$ cat src/rtl/fetch_ctrl.sv
// Instruction fetch controller: sequential PC generation into a 2-entry
// fetch buffer, with redirect flush, halt/drain and a pushed-word counter.
module fetch_ctrl #(
    parameter logic [31:0] RESET_PC = 32'h0000_0000,
    parameter int unsigned DEPTH    = 2
) (
    input  logic        clk_i,
    input  logic        rst_ni,
    output logic [31:0] imem_addr_o,
    input  logic [31:0] imem_instr_i,
    output logic        instr_valid_o,
    input  logic        instr_ready_i,
    output logic [31:0] instr_o,
    output logic [31:0] instr_pc_o,
    input  logic        redirect_i,
    input  logic [31:0] redirect_pc_i,
    input  logic        halt_i,
    output logic        halted_o,
    output logic [31:0] fetch_cnt_o
);

    typedef enum logic [1:0] {
        ST_BOOT,
        ST_RUN,
        ST_HALTED
    } state_t;

    state_t      r_state;
    state_t      w_state_nxt;

    logic [31:0] r_fetch_pc;
    logic [31:0] r_fetch_cnt;
    logic [1:0]  r_count;
    logic        r_rd_ptr;
    logic        r_wr_ptr;
    logic [31:0] r_buf_pc    [2];
    logic [31:0] r_buf_instr [2];

    logic        w_full;
    logic        w_pop;
    logic        w_push;
    logic [31:0] w_fetch_pc_nxt;
    logic [31:0] w_fetch_cnt_nxt;
    logic [1:0]  w_count_nxt;
    logic        w_rd_ptr_nxt;
    logic        w_wr_ptr_nxt;
    logic        w_unused_rpc_lsb;

    // Redirect targets are word aligned; the low bits are intentionally dropped.
    assign w_unused_rpc_lsb = ^redirect_pc_i[1:0];

    assign w_full = (r_count == 2'(DEPTH));
    assign w_pop  = (r_count != 2'd0) && instr_ready_i;
    assign w_push = (r_state == ST_RUN) && !halt_i && !redirect_i
                    && (!w_full || w_pop);

    always_comb begin
        w_state_nxt = r_state;
        unique case (r_state)
            ST_BOOT:   w_state_nxt = ST_RUN;
            ST_RUN:    if (halt_i)  w_state_nxt = ST_HALTED;
            ST_HALTED: if (!halt_i) w_state_nxt = ST_RUN;
            default:   w_state_nxt = ST_BOOT;
        endcase
    end

    // Redirect overrides both push and pop: the buffer is emptied outright.
    always_comb begin
        w_fetch_pc_nxt  = r_fetch_pc;
        w_fetch_cnt_nxt = r_fetch_cnt;
        w_count_nxt     = r_count;
        w_rd_ptr_nxt    = r_rd_ptr;
        w_wr_ptr_nxt    = r_wr_ptr;
        if (redirect_i) begin
            w_fetch_pc_nxt = {redirect_pc_i[31:2], 2'b00};
            w_count_nxt    = 2'd0;
            w_rd_ptr_nxt   = 1'b0;
            w_wr_ptr_nxt   = 1'b0;
        end else begin
            if (w_push) begin
                w_fetch_pc_nxt  = r_fetch_pc + 32'd4;
                w_fetch_cnt_nxt = r_fetch_cnt + 32'd1;
                w_wr_ptr_nxt    = ~r_wr_ptr;
            end
            if (w_pop) begin
                w_rd_ptr_nxt = ~r_rd_ptr;
            end
            w_count_nxt = r_count + {1'b0, w_push} - {1'b0, w_pop};
        end
    end

    always_ff @(posedge clk_i or negedge rst_ni) begin
        if (!rst_ni) begin
            r_state     <= ST_BOOT;
            r_fetch_pc  <= RESET_PC;
            r_fetch_cnt <= '0;
            r_count     <= '0;
            r_rd_ptr    <= 1'b0;
            r_wr_ptr    <= 1'b0;
        end else begin
            r_state     <= w_state_nxt;
            r_fetch_pc  <= w_fetch_pc_nxt;
            r_fetch_cnt <= w_fetch_cnt_nxt;
            r_count     <= w_count_nxt;
            r_rd_ptr    <= w_rd_ptr_nxt;
            r_wr_ptr    <= w_wr_ptr_nxt;
        end
    end

    always_ff @(posedge clk_i) begin
        if (w_push) begin
            r_buf_pc[r_wr_ptr]    <= r_fetch_pc;
            r_buf_instr[r_wr_ptr] <= imem_instr_i;
        end
    end

    assign imem_addr_o   = r_fetch_pc;
    assign instr_valid_o = (r_count != 2'd0);
    assign instr_o       = r_buf_instr[r_rd_ptr];
    assign instr_pc_o    = r_buf_pc[r_rd_ptr];
    assign halted_o      = (r_state == ST_HALTED) && (r_count == 2'd0);
    assign fetch_cnt_o   = r_fetch_cnt;

endmodule

$ cat config.mk
export PLATFORM = asap7
export DESIGN_NAME = fetch_ctrl
export DESIGN_NICKNAME = d
export VERILOG_FILES = /design/src/rtl/fetch_ctrl.sv
export SDC_FILE = /design/constraint.sdc
export NUM_CORES = 1
export LEC_CHECK = 0
export BUFFER_PORTS_ARGS = -buffer_cell BUFx2_ASAP7_75t_R
export CAP_MARGIN = 25
export CORE_UTILIZATION = 40
export CORNER = WC
export DETAILED_ROUTE_END_ITERATION = 8
export PLACE_DENSITY = 0.65
export SYNTH_ARGS = -nofsm -noshare
export SYNTH_HDL_FRONTEND = slang
export SYNTH_SLANG_ARGS = --single-unit
$ cat constraint.sdc
# times in ps, capacitances in fF
create_clock -name clk_i -period 730 [get_ports clk_i]
set_input_delay 73 -clock clk_i [delete_from_list [all_inputs] [get_ports clk_i]]
set_output_delay 73 -clock clk_i [all_outputs]
set_load 2 [all_outputs]
==> results.cfg <==
[setup_path]
max_stage_delay_ps = 125
path_max_fanout = 64
worstPathArrival_ps = 713
cp-end-kind = flip-flop
r2r_end = r_buf_instr[0][22]
reg2regPathDepth = 8
rrSetupSlack_ps = 121
worstPathCellList = INVx1 > AND3x2 > OR3x1 > BUFx2 > NOR2x2 > BUFx5 > NOR2x1 > AO21x1
crit_type = flip-flop to flip-flop
cp_data_required_time_ps = 834
startpoint_type = flip-flop
r2r-start = r_count[1]
slowest_stage = DFFASRHQNx1

[sta]
clock.fmax_mhz = 1642
slew_violations = 0
setup_viol = 0
worst_slack_ps = 120.9
fin_tns_setup_ps = 0
rsz0062_at_grt = false
hold_slack_ps = 15.34
tightest_slew_ps = 240.9
maxSlewHeadroom = 0.2472
skew_ps = 8.721
hold_violations = 0
fin_crit_sh = 0.8344
min_period_ps = 609.1

[cts]
tritoncts = done
cts.htree.levels = 4
cts_sinks = 192
cts_resized = 0
clkTransAtPathRegs_ps = 26
clk_latency_ps = 129
cts-buffers-inserted = 17
cts_buffer_depth = 2
cts-root-buf = BUFx4

[synth]
synth_area_leaders = DFFHQNx1 27%, DFFASRHQNx1 19%, OA21x2 9.6%, NAND2x1 6.3%, AO21x1 5.9%
synth_top_area_share = 0.2729
syn_inst = 990
synth_seq_cells = 192
syn_avg_cell_area_um2 = 0.1338
synthAdderAreaFrac = 0.0009904
synthArstFlopShare = 0.3542
seq_area_frac_synth = 0.4675
synth_comb_area_leader = simple AND/OR/NAND/NOR gates
synth_compound_area_frac = 0.1743
synth_ff_type = DFFHQNx1
synth_xor_area_frac = 0.06119
ys_types = 35
synth-simple-area-share = 0.2189
synth_area_leader_cell = DFFHQNx1
yosysWarningCount = 1
synthesis.area_um2 = 132.5

[floorplan]
fp.dieW_um = 20.20
placementRows = 67
die-height_um = 20.20
core_area_um2 = 328.2
io_pins = 199
start_util = 0.4036
die_area_um2 = 408.0

[outcome]
status = complete, no violations

[grt]
grt_start_max_net_pins = 93
grt_pass1_vias = 8772
grt_pass1_wl_um = 4388
grt_usage = 0.08372
grt-ovfl-total = 0

[detailed_routing]
vias = 9474
routed_wl_um = 2834
drtIter0Drc = 143
m4_length_um = 277
drt.antenna.violating_nets = 0
dr.pass1.iters = 4
via_per_inst = 6.393
drc = 0
drt-m2-wl_um = 1160
post_drt_wl_per_cell_um = 1.912
wl_m3_um = 1293

[layout]
final_area_um2 = 163.2
nFillCells = 1787
final_cells = 1482
drive_gt1_frac = 0.4518
layout.nets = 1404
multiInputGateArea_um2 = 60.33
ff_latch_area_um2 = 61.94
finish.utilization = 0.4972
syn2layout_area_growth_pct = 23.19
antennaDiodeCount = 0

[worst_hold_path]
worstHoldPathCells = 4
hp-class = input port to flip-flop
hp-start = instr_ready_i
whs_endpoint = r_count[1]

[power]
p_leak_nw = 1741
power_mw = 1.077
ir_drop_mv = 2.123
powerDensity_nw_per_um2 = 6598

[place]
place_ws_ps = 133.9
dp_hpwl_um = 2000
io_buffers = 192
place_inst = 1341
gp_congestion = 0.5490
placed_area_um2 = 150.5

[job]
cap_violations = 0
where the power goes:
part | leakage [nW] | switching (mW) | internal (mW)
combinational | 1110 | 0.205 | 0.246
clock | 92.4 | 0.0927 | 0.0878
sequential | 539 | 0.0564 | 0.387
critical path, delay by kind of cell, from the launching register on:
family                 cells  cell delay (ps)
and+or+nand+nor            4              211
buffers and inverters      3              186
DFF                        1              125
AOI/OAI and AO/OA          1               31
synthesized netlist by cell type, drive strengths merged, types with 2 or more instances:
master,n
NAND2,96
XNOR2,49
DFFHQN,124
AOI211,2
OA21,125
OA211,2
AO21,92
OR2,15
AND4,2
INV,131
DFFASRHQN,68
OR3,59
NOR2,45
BUF,60
OR4,23
OR5,12
AND3,6
NOR3,2
OAI21,12
AND2,59
repair_timing:
| action | CTS | global route |
|---|---|---|
| setup buffers | 0 | 0 |
| hold endpoints to repair | 128 | 19 |
| hold buffers | 90 | 19 |
worst max-delay path by stage:
stage,startpoint,cells past startpoint,end
after floorplan,imem_addr_o[3],7,imem_addr_o[27]
after global placement,r_count[1],6,r_buf_instr[1][27]
after detailed placement,r_count[1],6,r_buf_instr[1][26]
after CTS,r_count[1],6,r_buf_instr[1][20]
after global routing,r_count[1],8,r_buf_instr[0][12]
final,r_count[1],8,r_buf_instr[0][22]
area by class of cell:
class	instances	area share
clock buffers	20	0.02260
clock inverters	12	0.006611
inverters	131	0.03520
multi-input cells	605	0.3697
flip-flops and latches	192	0.3795
well taps	134	0.02394
tie cells	72	0.01930
repair buffers	316	0.1432
state kept, by name, summed over array words and instances, names as in the netlist:
| signal | cells |
|---|---|
| r_state | 2 |
| r_wr_ptr | 1 |
| fetch_cnt_o | 32 |
| r_rd_ptr | 1 |
| r_count | 2 |
| imem_addr_o | 30 |
| r_buf_instr | 64 |
| r_buf_pc | 60 |
per-layer routing:
layer / track usage / part of all wire
M2: 0.1946 / 0.41
M7: 0 / 0
M4: 0.03221 / 0.098
M6: 0 / 0
M5: 0.02404 / 0.036
M3: 0.1603 / 0.46
cells by family after synthesis:
| family | after synthesis |
|---|---|
| fa+ha+maj | 1 |
| simple gates | 319 |
| other cells | 2 |
| compound gates | 235 |
| xor+xnor | 50 |
| flops | 192 |
| buf+inv | 191 |
placed cells by master (no fill, tap or decap), types with 2 or more instances in the layout:
cell type,synthesis,layout
AO21x2,3,3
OA211x2,2,2
XNOR2x2,43,43
DFFHQNx1,124,124
TIEHIx1,1,68
AND3x1,5,5
BUFx2,59,307
INVx3,0,4
BUFx10,0,16
BUFx5,0,5
OR4x2,7,7
AOI211x1,2,2
INVx6,0,2
XNOR2x1,6,6
OR5x1,10,10
AO21x1,89,89
NOR2x1,44,44
INVx5,0,4
OR5x2,2,2
BUFx4f,0,2
INVx1,130,130
OR3x1,59,59
AND4x1,2,2
INVx2,1,2
OR2x2,14,14
TIELOx1,1,4
OR4x1,16,16
BUFx3,1,4
NOR3x1,2,2
AND2x2,59,59
NAND2x1,96,96
DFFASRHQNx1,68,68
OA21x2,125,125
OAI21x1,12,12
(Power assumes the default switching activity.)
